--- config.mk ---
export PLATFORM = asap7
export DESIGN_NAME = key_arpeggiator
export DESIGN_NICKNAME = d
export VERILOG_FILES = /design/src/rtl/piano_pkg.sv /design/src/rtl/rr_next_key.sv /design/src/rtl/key_arpeggiator.sv
export SDC_FILE = /design/constraint.sdc
export NUM_CORES = 1
export LEC_CHECK = 0
export ABC_AREA = 1
export BUFFER_PORTS_ARGS = -buffer_cell BUFx2_ASAP7_75t_R
export CORE_MARGIN = 1
export CORE_UTILIZATION = 45
export CORNER = WC
export CTS_CLUSTER_SIZE = 20
export DETAILED_ROUTE_END_ITERATION = 10
export PLACE_DENSITY = 0.67
export SLEW_MARGIN = 20
export SYNTH_ARGS = -nofsm -noshare
export SYNTH_HDL_FRONTEND = slang
export SYNTH_SLANG_ARGS = --single-unit
--- constraint.sdc ---
# times in ps, capacitances in fF
create_clock -name clk -period 1020 [get_ports clk]
set_input_delay 153 -clock clk [delete_from_list [all_inputs] [get_ports clk]]
set_output_delay 153 -clock clk [all_outputs]
set_load 1 [all_outputs]
--- src/rtl/piano_pkg.sv ---
// Shared piano-voice definitions: note codes, scheduler states and the key-to-note mapping.
package piano_pkg;

  localparam logic [3:0]  NOTE_SILENT = 4'hF;
  localparam int unsigned NUM_NOTES   = 12;
  localparam logic [3:0]  LAST_NOTE   = 4'(NUM_NOTES - 1);

  typedef enum logic [1:0] {
    StIdle,
    StPlay,
    StAdvance
  } arp_state_e;

  // Key pins are wired highest bit first: keys[11-n] requests note n.
  function automatic logic [NUM_NOTES-1:0] keys_to_notes(input logic [NUM_NOTES-1:0] keys);
    logic [NUM_NOTES-1:0] notes;
    for (int n = 0; n < NUM_NOTES; n++) begin
      notes[n] = keys[NUM_NOTES-1-n];
    end
    return notes;
  endfunction

endpackage

--- src/rtl/rr_next_key.sv ---
// Wrapping search for the first held note strictly after cur_i; cur_i = 11 yields the lowest.
module rr_next_key
  import piano_pkg::*;
(
  input  logic [NUM_NOTES-1:0] held_i,
  input  logic [3:0]           cur_i,
  output logic [3:0]           next_o,
  output logic                 found_o
);

  logic [3:0] start;
  logic [4:0] idx;

  assign start = (cur_i > LAST_NOTE) ? LAST_NOTE : cur_i;

  always_comb begin
    next_o  = start;
    found_o = 1'b0;
    idx     = '0;
    // Walk farthest offset first so the nearest held note after start wins.
    for (int off = NUM_NOTES; off >= 1; off--) begin
      idx = {1'b0, start} + 5'(off);
      if (idx >= 5'(NUM_NOTES)) begin
        idx = idx - 5'(NUM_NOTES);
      end
      if (held_i[idx[3:0]]) begin
        next_o  = idx[3:0];
        found_o = 1'b1;
      end
    end
  end

endmodule

--- src/rtl/key_arpeggiator.sv ---
// Voice scheduler: mono priority pick or arpeggio rotation over every held key.
module key_arpeggiator
  import piano_pkg::*;
#(
  parameter int unsigned NUM_KEYS    = 12,
  parameter int unsigned DWELL_WIDTH = 16
) (
  input  logic                   clk,
  input  logic                   rst_n,
  input  logic                   ena,
  input  logic [NUM_KEYS-1:0]    keys,
  input  logic [3:0]             octave_in,
  input  logic                   mode,
  input  logic [DWELL_WIDTH-1:0] dwell,
  output logic [3:0]             note,
  output logic [3:0]             octave,
  output logic                   gate,
  output logic                   step_pulse
);

  logic [NUM_KEYS-1:0]    ks1_q, ks2_q;
  logic [NUM_NOTES-1:0]   held;
  arp_state_e             state_q, state_d;
  logic [3:0]             note_q, note_d;
  logic [3:0]             octave_q, octave_d;
  logic                   gate_q, gate_d;
  logic                   step_q, step_d;
  logic [DWELL_WIDTH-1:0] cnt_q, cnt_d, cnt_load;
  logic [3:0]             rr_cur, rr_next;
  logic                   rr_found, cur_held;

  assign held     = keys_to_notes(ks2_q);
  assign cnt_load = (dwell == '0) ? '0 : dwell - DWELL_WIDTH'(1);
  assign cur_held = (note_q <= LAST_NOTE) && held[note_q];
  // Only an arpeggio advance searches from the current note; every other pick wants the lowest.
  assign rr_cur   = (state_q == StAdvance && mode) ? note_q : LAST_NOTE;

  rr_next_key u_rr (
    .held_i  (held),
    .cur_i   (rr_cur),
    .next_o  (rr_next),
    .found_o (rr_found)
  );

  always_comb begin
    state_d  = state_q;
    note_d   = note_q;
    octave_d = octave_q;
    gate_d   = gate_q;
    step_d   = 1'b0;
    cnt_d    = cnt_q;
    if (!ena || !rr_found) begin
      state_d = StIdle;
      note_d  = NOTE_SILENT;
      gate_d  = 1'b0;
      cnt_d   = '0;
    end else begin
      unique case (state_q)
        StIdle, StAdvance: begin
          state_d  = StPlay;
          note_d   = rr_next;
          octave_d = octave_in;
          gate_d   = 1'b1;
          step_d   = 1'b1;
          cnt_d    = cnt_load;
        end
        StPlay: begin
          if (!mode) begin
            // Keep the counter primed so a switch to arpeggio starts a full step.
            cnt_d = cnt_load;
            if (rr_next != note_q) begin
              note_d   = rr_next;
              octave_d = octave_in;
              step_d   = 1'b1;
            end
          end else if (!cur_held || cnt_q == '0) begin
            state_d = StAdvance;
          end else begin
            cnt_d = cnt_q - DWELL_WIDTH'(1);
          end
        end
        default: state_d = StIdle;
      endcase
    end
  end

  // The synchronizer ignores ena so key state is current when the block is re-enabled.
  always_ff @(posedge clk or negedge rst_n) begin
    if (!rst_n) begin
      ks1_q <= '0;
      ks2_q <= '0;
    end else begin
      ks1_q <= keys;
      ks2_q <= ks1_q;
    end
  end

  always_ff @(posedge clk or negedge rst_n) begin
    if (!rst_n) begin
      state_q  <= StIdle;
      note_q   <= NOTE_SILENT;
      octave_q <= 4'h0;
      gate_q   <= 1'b0;
      step_q   <= 1'b0;
      cnt_q    <= '0;
    end else begin
      state_q  <= state_d;
      note_q   <= note_d;
      octave_q <= octave_d;
      gate_q   <= gate_d;
      step_q   <= step_d;
      cnt_q    <= cnt_d;
    end
  end

  assign note       = note_q;
  assign octave     = octave_q;
  assign gate       = gate_q;
  assign step_pulse = step_q;

endmodule

-- Word-level counts from Yosys, hierarchy flattened
Cells that the tools add are included.
- add/subtract/negate cells: 26
- magnitude comparators: 27
- equality and inequality tests: 10
- multiplexer cells: 86
- bitwise operators: 1
- reduce and logical (&&, ||, !) cells: 18
- operators with widths (cell ; count):
    two-way mux 4 bit ; 31
    less-than comparator 4 x 5 -> 1 bit (second input constant) ; 13
    two-way mux 16 bit ; 4
    >= comparator 5 x 4 -> 1 bit (second input constant) ; 12
    binary-select mux 1 bit (select 4 bit) ; 13
    subtractor 4 bit (second input constant) ; 12
    zero test 16 bit ; 2
    one-hot mux 16 bit (2 select lines) ; 1
    subtractor 16 x 1 -> 16 bit (second input constant) ; 2
    two-way mux 1 bit ; 30
    adder 4 x 4 -> 5 bit (second input constant) ; 5
    adder 4 x 3 -> 5 bit (second input constant) ; 4
    one-hot mux 4 bit (2 select lines) ; 2
    inequality test 3 bit (second input constant) ; 4
    adder 4 x 2 -> 5 bit (second input constant) ; 2
    two-way mux 2 bit ; 3
    adder 4 x 1 -> 5 bit (second input constant) ; 1
    > comparator 4 bit (second input constant) ; 1
    less-or-equal comparator 4 bit (second input constant) ; 1
    inequality test 2 bit (second input constant) ; 2
    inequality test 4 bit ; 1
    inequality test 4 bit (second input constant) ; 1
    one-hot mux 2 bit (2 select lines) ; 1
    AND reduction 2 bit ; 2
    13 further kinds ; 18
- flip-flop bits (word level): 52
- bits of input ports: 36
- output and inout bits: 10

-- Logic depth before layout (Yosys ltp)
Gate-level depths: netlist of the first run.
- depth after elaboration: 27
- depth in mapped cells: 27
- depth with buffers taken out: 25

-- Cells and area by module
From an unflattened synthesis of the first run, not the netlist that was laid out.
- cells, all modules: 609
- area total of the unflattened synthesis: 71.092 µm²
- modules (own cells, without submodules) (module ; times used ; cells each ; area each (µm²)):
    key_arpeggiator ; 1 ; 356 ; 48.056
    rr_next_key ; 1 ; 253 ; 23.036

-- Least setup slack after synthesis of the first run
No wires, ideal clock.
- path kind: reg-to-reg
- start: reg note_q[2] (netlist: note[2])
- end: reg note_q[0] (netlist: note[0])
- arrival time: 856.5 ps
- setup slack: 126.9 ps
- stages on the path, launching flop included: 23
- buffers on the path: 1
- path through: DFFASRHQNx1 BUFx12f OAI21x1 INVx6 OAI21x1 NAND2x1 OAI21x1 NOR2x1 AND2x2 AO21x2 AO21x2 INVx1 NAND2x1 OAI21x1 AND2x2 OAI21x1 NAND2x1 AOI21x1 NAND2x2 OAI21x1 NAND2x2 OAI21x1 NAND2x1
- longest elaborated chain between the ends: 24
- ends and longest elaborated chain (element ; line ; text):
    start: declaration ; key_arpeggiator.sv:24 ; logic [3:0] note_q, note_d;
    start signal: assignment ; key_arpeggiator.sv:108 ; note_q <= note_d;
    two-way mux 4 bit ; key_arpeggiator.sv:36 ; assign rr_cur = (state_q == StAdvance && mode) ? note_q : LAST_NOTE;
    > comparator 4 bit ; rr_next_key.sv:14 ; assign start = (cur_i > LAST_NOTE) ? LAST_NOTE : cur_i;
    two-way mux 4 bit ; rr_next_key.sv:14 ;
    adder 4 x 4 -> 5 bit ; rr_next_key.sv:22 ; idx = {1'b0, start} + 5'(off);
    subtractor 4 bit / >= comparator 5 x 4 -> 1 bit (equally long branches) ; rr_next_key.sv:24, rr_next_key.sv:23 ;
    two-way mux 4 bit ; rr_next_key.sv:23 ; if (idx >= 5'(NUM_NOTES)) begin
    binary-select mux 1 bit (select 4 bit) ; rr_next_key.sv:26 ; if (held_i[idx[3:0]]) begin
    two-way mux 1 bit (implied by the code) ; rr_next_key.sv:26 ;
    two-way mux 4 bit / two-way mux 1 bit (equally long branches) (12 in a row) ; rr_next_key.sv:26 ;
    two-way mux 4 bit / zero test 1 bit (equally long branches) ; key_arpeggiator.sv:71, key_arpeggiator.sv:52 ;
    two-way mux 4 bit / logical OR 1 bit (equally long branches) ; key_arpeggiator.sv:68, key_arpeggiator.sv:52 ;
    one-hot mux 4 bit (2 select lines), or another cell as far along ; key_arpeggiator.sv:58 ; unique case (state_q)
    two-way mux 4 bit / AND reduction 3 bit (equally long branches) ; - ;
Parallel ways exist; a longest one is shown, timed or not. The select of a mux whose other input is x is not followed.
A chain may end at the register's enable or synchronous reset.

-- Worst setup path in the final report of the first run
- start: reg state_q[0]
- end: reg note_q[3] (netlist: note[3])
- longest elaborated chain between the ends: 26
- ends and longest elaborated chain (element ; line ; text):
    start: declaration ; key_arpeggiator.sv:23 ; arp_state_e state_q, state_d;
    start signal: assignment ; key_arpeggiator.sv:100 ; state_q <= StIdle;
    start signal: assignment ; key_arpeggiator.sv:107 ; state_q <= state_d;
    equality test 2 bit ; key_arpeggiator.sv:36, key_arpeggiator.sv:58 ;
    logical AND 1 bit ; key_arpeggiator.sv:36 ;
    two-way mux 4 bit ; key_arpeggiator.sv:36 ;
    > comparator 4 bit ; rr_next_key.sv:14 ;
    two-way mux 4 bit ; rr_next_key.sv:14 ;
    adder 4 x 4 -> 5 bit ; rr_next_key.sv:22 ;
    subtractor 4 bit / >= comparator 5 x 4 -> 1 bit (equally long branches) ; rr_next_key.sv:24, rr_next_key.sv:23 ;
    two-way mux 4 bit ; rr_next_key.sv:23 ;
    binary-select mux 1 bit (select 4 bit) ; rr_next_key.sv:26 ;
    two-way mux 1 bit (implied by the code) ; rr_next_key.sv:26 ;
    two-way mux 4 bit / two-way mux 1 bit (equally long branches) (12 in a row) ; rr_next_key.sv:26 ;
    two-way mux 4 bit / zero test 1 bit (equally long branches) ; key_arpeggiator.sv:71, key_arpeggiator.sv:52 ;
    two-way mux 4 bit / logical OR 1 bit (equally long branches) ; key_arpeggiator.sv:68, key_arpeggiator.sv:52 ;
    one-hot mux 4 bit (2 select lines), or another cell as far along ; key_arpeggiator.sv:58 ;
    two-way mux 4 bit / AND reduction 3 bit (equally long branches) ; - ;
Parallel ways exist; a longest one is shown, timed or not. The select of a mux whose other input is x is not followed.

==> run summary, run 1 <==
STA
• fin crit share: 95.4%
• post-route setup slack: 47.4 ps
• fmax: 1030 MHz
• setup clock skew after layout: 7.74 ps
• unrepaired setup endpoints after global routing: false
• setup total negative slack: 0 ps
• final number of hold-violating endpoints: 0
• Finish-stage setup viols: 0
• Slew Limit Headroom: 33.4%
• Max Slew Vio Count: 0
• pin slew with the least headroom to its limit: 213 ps
• Final Hold Slack: 59.3 ps
• final critical-path required period: 973 ps

Final layout
• layout-stage area growth over the synthesis result: 9.10%
• most common library cell in the layout ignoring fill and taps: INVx1_ASAP7_75t_R
• final core occ: 49.7%
• net count of the finished layout: 729
• combined area of the multi-input logic cells: 45.7 um^2
• most used cells in the layout excluding fill and tap cells: INVx1_ASAP7_75t_R, NAND2x1_ASAP7_75t_R, OAI21x1_ASAP7_75t_R
• number of filler instances in the final layout: 883
• layout cell share with drive strength beyond 1: 24.6%
• footprint of the flip-flops and latches: 19.7 um^2
• number of antenna repair diodes: 0

Yosys
• count of unique library cells instantiated by Yosys: 43
• number of storage elements in the synthesis netlist: 52
• top area cells in the synthesized netlist: DFFASRHQNx1_ASAP7_75t_R, OAI21x1_ASAP7_75t_R, NAND2x1_ASAP7_75t_R, AOI21x1_ASAP7_75t_R, INVx1_ASAP7_75t_R
• Synth Warn #: 1
• adder-cell share of the synthesized area: 0%
• most area-hungry cell type in the Yosys netlist: DFFASRHQNx1_ASAP7_75t_R
• area share of xor/xnor cells in the synthesized design: 5.89%
• fraction of synthesis flops using an asynchronous set or reset pin: 100%
• largest family of logic cells by synthesized area: compound AO/OA/AOI/OAI gates
• simple logic cell fraction of the synthesized area: 25.1%
• mean instance size in the synthesized netlist: 0.121 um^2
• area share of the leading cell type in the synthesized netlist: 26.6%
• area fraction in compound gates after synthesis: 30.6%
• Seq/Total Area, Yosys: 26.6%
• post-synthesis instance area: 74.1 um^2
• Synth Instances: 610
• dominant register cell in the synthesized netlist: DFFASRHQNx1_ASAP7_75t_R

CTS
• CTS Sinks: 52
• TritonCTS clock tree: done
• clock latency of the later-clocked register in the worst-skew pair: 88 ps
• Inserted Clock Buffers: 5
• Max H-tree Level: 2
• CTS Hold Buffers Added: 0
• Clock transition at path regs: 45 ps
• clock root buffer: BUFx4_ASAP7_75t_R
• number of buffers on the longest clock path: 2

Flow run
• maximum capacitance violations: 0

Setup path
• type of element launching the critical path: flip-flop
• critical path endpoint category: flip-flop
• maximum fanout along the worst path: 11
• critical path, cell by cell: NAND2x2 -> NOR2x2 -> NAND3x1 -> NAND2x2 -> NAND2x1 -> NAND2x1 -> AND2x2 -> OAI21x1 -> OAI21x1 -> INVx2 -> NAND2x1 -> INVx2 -> OAI21x1 -> AOI21x1 -> OAI21x1 -> AOI21x1 -> OAI21x1 -> AOI21x1 -> OAI21x1 -> NAND2x1 -> OAI21x1 -> NAND2x2 -> OAI21x1 -> NAND2x1
• arrival time of data at the critical path endpoint: 1034 ps
• cell repeated most along the worst path: OAI21x1_ASAP7_75t_R
• critical path type: reg -> reg
• cell with the largest stage delay on the worst path: DFFASRHQNx1_ASAP7_75t_R
• max incr delay on CP: 143 ps
• Critical Path RT: 1082 ps

Global routing
• largest net degree at the start of global routing: 33
• wire length of the first global-routing pass: 2360 um
• vias in the first global route: 5064
• Remaining Overflow, GRT: 0
• GR Util All Layers: 8.04%

Power
• cell internal power dissipation: 0.0797 mW
• net switching share of the total power: 42.4%
• clock power share: 17.6%
• worst supply voltage drop on vdd: 0.747 mV
• cell area power density: 1730 nW/um^2
• Static Leakage: 740 nW
• fraction of power consumed by combinational cells: 49.7%
• net load switching power: 0.0592 mW
• Flop pwr share: 32.7%

Floorplanning
• effective utilization at floorplan: 45.6%
• area of the placeable core: 162 um^2
• die width: 14.8 um
• die area: 220 um^2
• I/O pin cnt: 46
• row count: 47
• overall die height: 14.8 um

Hold path
• path type of the worst min-delay path: in -> reg

Place
• detailed placer's ending HPWL: 1200 um
• Worst Setup Slack post-DPL: -12.1 ps
• port buffer count: 45
• GPL Wtd Cong: 0.602

Detailed routing
• Starting DRT DRC Count: 78
• per-cell via count in the routed design: 6.69
• number of DRC violations after detailed routing: 0
• DRT Wirelength: 1420 um
• remaining number of nets flagged by the antenna check after routing: 0
• post-DR wirelength/cell: 1.80 um
• number of detailed-route iterations in the first pass: 4
• via count: 5271

Status
• outcome: finished, final reports clean

[metal layers]
layer,track usage [%],routed length [um]
M7,0,0
M6,0,0
M5,1.83,37
M4,1.71,95
M3,16.7,721
M2,18.7,563
[metrics by stage]
stage	area (um^2)	cells	total power, mW
after floorplan	76.3	661	0.108
after global placement	79.7	778	0.115
after detailed placement	79.7	778	0.116
after CTS	80.5	786	0.140
after global routing	80.8	788	0.146
final	80.8	788	0.140
[path summary, 6_finish.rpt]
path	startpoint	endpoint	slack [ps]	cells after the start
max in group asynchronous	rst_n	ks2_q[7]	750	2
max reg2reg	state_q[0]	note[3]	47	24
max	state_q[0]	note[3]	47	24
min	keys[0]	ks1_q[0]	59	1
min reg2reg	ks1_q[9]	ks2_q[9]	62	1
min in group asynchronous	rst_n	cnt_q[3]	78	1
[power groups by stage]
stage,Combinational (mW),Sequential [mW],Clock (mW)
2_1_floorplan,0.0625,0.0457,0
3_3_place_gp,0.0676,0.0471,0
3_5_place_dp,0.0684,0.0472,0
4_1_cts,0.0685,0.0461,0.0253
5_1_grt,0.0728,0.0460,0.0267
6_report,0.0694,0.0457,0.0245
[synth_stat cells (3+ instances only)]
master,n
NAND2x2_ASAP7_75t_R,7
XNOR2x2_ASAP7_75t_R,9
INVx2_ASAP7_75t_R,6
OR3x1_ASAP7_75t_R,8
XOR2x2_ASAP7_75t_R,16
NOR2x1_ASAP7_75t_R,34
NAND3x1_ASAP7_75t_R,12
OR4x1_ASAP7_75t_R,3
BUFx2_ASAP7_75t_R,23
AO32x1_ASAP7_75t_R,15
OA21x2_ASAP7_75t_R,20
AND3x1_ASAP7_75t_R,5
AO21x1_ASAP7_75t_R,25
NOR2x2_ASAP7_75t_R,5
AOI22x1_ASAP7_75t_R,3
AOI21x1_ASAP7_75t_R,45
NAND2x1_ASAP7_75t_R,79
INVx1_ASAP7_75t_R,99
AO22x1_ASAP7_75t_R,14
BUFx6f_ASAP7_75t_R,5
DFFASRHQNx1_ASAP7_75t_R,52
OAI21x1_ASAP7_75t_R,71
AND2x2_ASAP7_75t_R,23
[area by class of cell]
type	instances	area share, %
clock buffer	5	0.632
clock inverter	3	0.397
inverter	109	6.23
multi-input combinational	413	56.6
sequential	52	24.4
tap	94	3.39
tie	52	2.82
timing repair buffer	60	5.54
[timing repair]
action | CTS | global route
setup endpoints to repair | 0 | 8
setup buffers | 0 | 2
hold endpoints to repair | 0 | 0
resized for setup | 0 | 1
[worst max-delay path: cells and delay by family, from the launching register on]
family                 cells  cell delay [ps]
AND/OR/NAND/NOR           11              477
AO/OA/AOI/OAI             11              278
flip-flops                 1              143
buffers and inverters      2               42
[sequential cells by signal, summed over array words and instances (netlist names)]
signal      count
step_pulse      1
cnt_q          16
ks1_q          12
ks2_q          12
gate            1
note            4
state_q         2
octave          4
[logic make-up (layout without fill, tap and decap cells)]
family          count (synthesis)  after routing
compound gates                200            200
buf+inv                       144            177
simple gates                  186            186
other cells                     1             52
flops                          52             52
xor+xnor                       27             27
(Power assumes the default switching activity.)
==> run 2, diff against run 1 <==
Clock period 1020 ps to 970 ps, I/O delays scaled along.
==> run 2 against run 1 <==
  * Power is 6.2% higher
  * Final area grew 1.3%
  * Final cell count up 1.3%
  * Global-route usage about the same
  * Flip-flop and latch count is the same
  * Register-to-register slack got worse by 14 ps
  * Highest routed layer unchanged
==> run summary, run 2 (same netlist as run 1, synthesis figures left out) <==
STA
• post-route setup slack: 33.2 ps
• unrepaired setup endpoints after global routing: false
• fin crit share: 96.6%
• Max Slew Vio Count: 0
• fmax: 1070 MHz
• pin slew with the least headroom to its limit: 206 ps
• Finish-stage setup viols: 0
• Final Hold Slack: 51.9 ps
• setup clock skew after layout: 7.04 ps
• Slew Limit Headroom: 35.5%
• final number of hold-violating endpoints: 0
• final critical-path required period: 937 ps

CTS
• Max H-tree Level: 2
• CTS Sinks: 52
• number of buffers on the longest clock path: 2
• Clock transition at path regs: 47 ps
• TritonCTS clock tree: done
• clock latency of the later-clocked register in the worst-skew pair: 88 ps
• Inserted Clock Buffers: 5
• clock root buffer: BUFx4_ASAP7_75t_R

Detailed routing
• number of detailed-route iterations in the first pass: 4
• post-DR wirelength/cell: 1.79 um
• number of DRC violations after detailed routing: 0
• total M3 wirelength after detailed routing: 731 um
• DR WL M4: 133 um
• Starting DRT DRC Count: 53
• via count: 5307
• remaining number of nets flagged by the antenna check after routing: 0
• per-cell via count in the routed design: 6.65
• DRT Wirelength: 1430 um
• M2 wire length: 523 um

Setup path
• worst-case register-to-register setup slack: 33 ps
• Worst R2R End: octave[2]
• origin of the critical flop-to-flop path: note[3]
• maximum fanout along the worst path: 7
• critical path endpoint category: flip-flop
• max incr delay on CP: 128 ps
• critical path type: reg -> reg
• Critical Path RT: 1035 ps
• arrival time of data at the critical path endpoint: 1002 ps
• cell with the largest stage delay on the worst path: DFFASRHQNx1_ASAP7_75t_R
• critical path, cell by cell: OAI21x1 -> BUFx2 -> NOR2x2 -> NAND2x1 -> AOI21x1 -> NOR2x2 -> NOR2x1 -> AO21x1 -> INVx2 -> AND2x2 -> INVx1 -> NAND2x1 -> OAI21x1 -> XOR2x2 -> XOR2x1 -> OAI21x1 -> NOR2x1 -> AOI21x1 -> OAI21x1 -> NAND2x1 -> NAND2x1
• type of element launching the critical path: flip-flop
• length in cells of the worst reg-to-reg path: 21

Status
• outcome: finished, final reports clean

Global routing
• Remaining Overflow, GRT: 0
• largest net degree at the start of global routing: 33
• vias in the first global route: 5010
• wire length of the first global-routing pass: 2350 um
• GR Util All Layers: 8.04%

Power
• cell area power density: 1810 nW/um^2
• power consumption: 0.148 mW
• Static Leakage: 750 nW
• worst supply voltage drop on vdd: 0.751 mV

Hold path
• path type of the worst min-delay path: in -> reg
• hold path cells: 1
• Hold Crit Endpoint: ks1_q[11]
• hold wc startpoint: keys[11]

Final layout
• layout cell share with drive strength beyond 1: 26.0%
• register with the most flip-flops: cnt_q
• max reg flops: 16
• net count of the finished layout: 739
• number of filler instances in the final layout: 883
• Cell Count, Final, Fillers Out: 798
• most common library cell in the layout ignoring fill and taps: INVx1_ASAP7_75t_R
• most used cells in the layout excluding fill and tap cells: INVx1_ASAP7_75t_R, NAND2x1_ASAP7_75t_R, OAI21x1_ASAP7_75t_R
• number of antenna repair diodes: 0
• registers with the most flip-flops: cnt_q: 16 flops, ks1_q: 12 flops, ks2_q: 12 flops
• final core occ: 50.4%
• layout-stage area growth over the synthesis result: 10.5%

Floorplanning
• I/O pin cnt: 46
• overall die height: 14.8 um
• die area: 220 um^2
• die width: 14.8 um
• effective utilization at floorplan: 45.6%
• row count: 47
• area of the placeable core: 162 um^2

Place
• port buffer count: 45
• Worst Setup Slack post-DPL: -34.0 ps
• Placed Instances: 784
• GPL Wtd Cong: 0.585
• detailed placer's ending HPWL: 1200 um

Flow run
• maximum capacitance violations: 0

run 2: per-stage QoR:
stage          instance area (um^2)  TNS, ps
2_1_floorplan                  76.3        0
3_3_place_gp                   80.1     -127
3_5_place_dp                   80.1     -353
4_1_cts                        81.3        0
5_1_grt                        81.8        0
6_report                       81.8        0
run 2: critical path: cells and delay by family, from the launching register on:
kind / cells / cell delay (ps)
DFF: 1 / 128
and+or+nand+nor: 9 / 287
xor gates and xnor gates: 2 / 101
AOI/OAI and AO/OA: 7 / 261
buffers and inverters: 3 / 131
run 2: timing repair:
item / in CTS / in global routing
hold buffers: 0 / 0
pin swaps: 0 / 2
setup buffers: 2 / 4
gates resized for setup: 0 / 3
setup endpoints to repair: 5 / 23
gates cloned: 0 / 0
run 2: worst max-delay path by stage:
stage / from / to / slack [ps] / cells past startpoint
3_3_place_gp: mode / octave[3] / -12 / 22
3_5_place_dp: mode / note[2] / -34 / 25
5_1_grt: note[3] / octave[2] / 0.9 / 21
2_1_floorplan: note[2] / note[0] / 77 / 22
4_1_cts: note[3] / octave[1] / 13 / 24
6_report: note[3] / octave[2] / 33 / 21
run 2: metal layers:
| layer | GRT usage (%) | vias up | part of all wire (%) |
|---|---|---|---|
| M7 | 0 | - | 0 |
| M6 | 0 | 0 | 0 |
| M5 | 1.82 | 0 | 2.6 |
| M4 | 2.38 | 40 | 9.3 |
| M3 | 16.6 | 287 | 51 |
| M2 | 18.2 | 2877 | 37 |
| M1 | - | 2103 | - |
run 2: cell type report:
cell class	instances	area, um^2	area share, %
clock buffer	5	0.510	0.624
clock inverter	3	0.539	0.659
inverter	109	5.03	6.15
multi-input combinational	413	45.9	56.1
sequential	52	19.7	24.1
tap	94	2.74	3.35
tie	52	2.27	2.78
timing repair buffer	70	5.12	6.25
run 2: report_power, final:
group	switching (mW)	total, mW	internal, mW	leakage [nW]
combinational	0.0425	0.0741	0.0310	613
sequential	0.00352	0.0480	0.0443	122
clock	0.0171	0.0263	0.00917	13.8
total	0.0631	0.148	0.0845	750
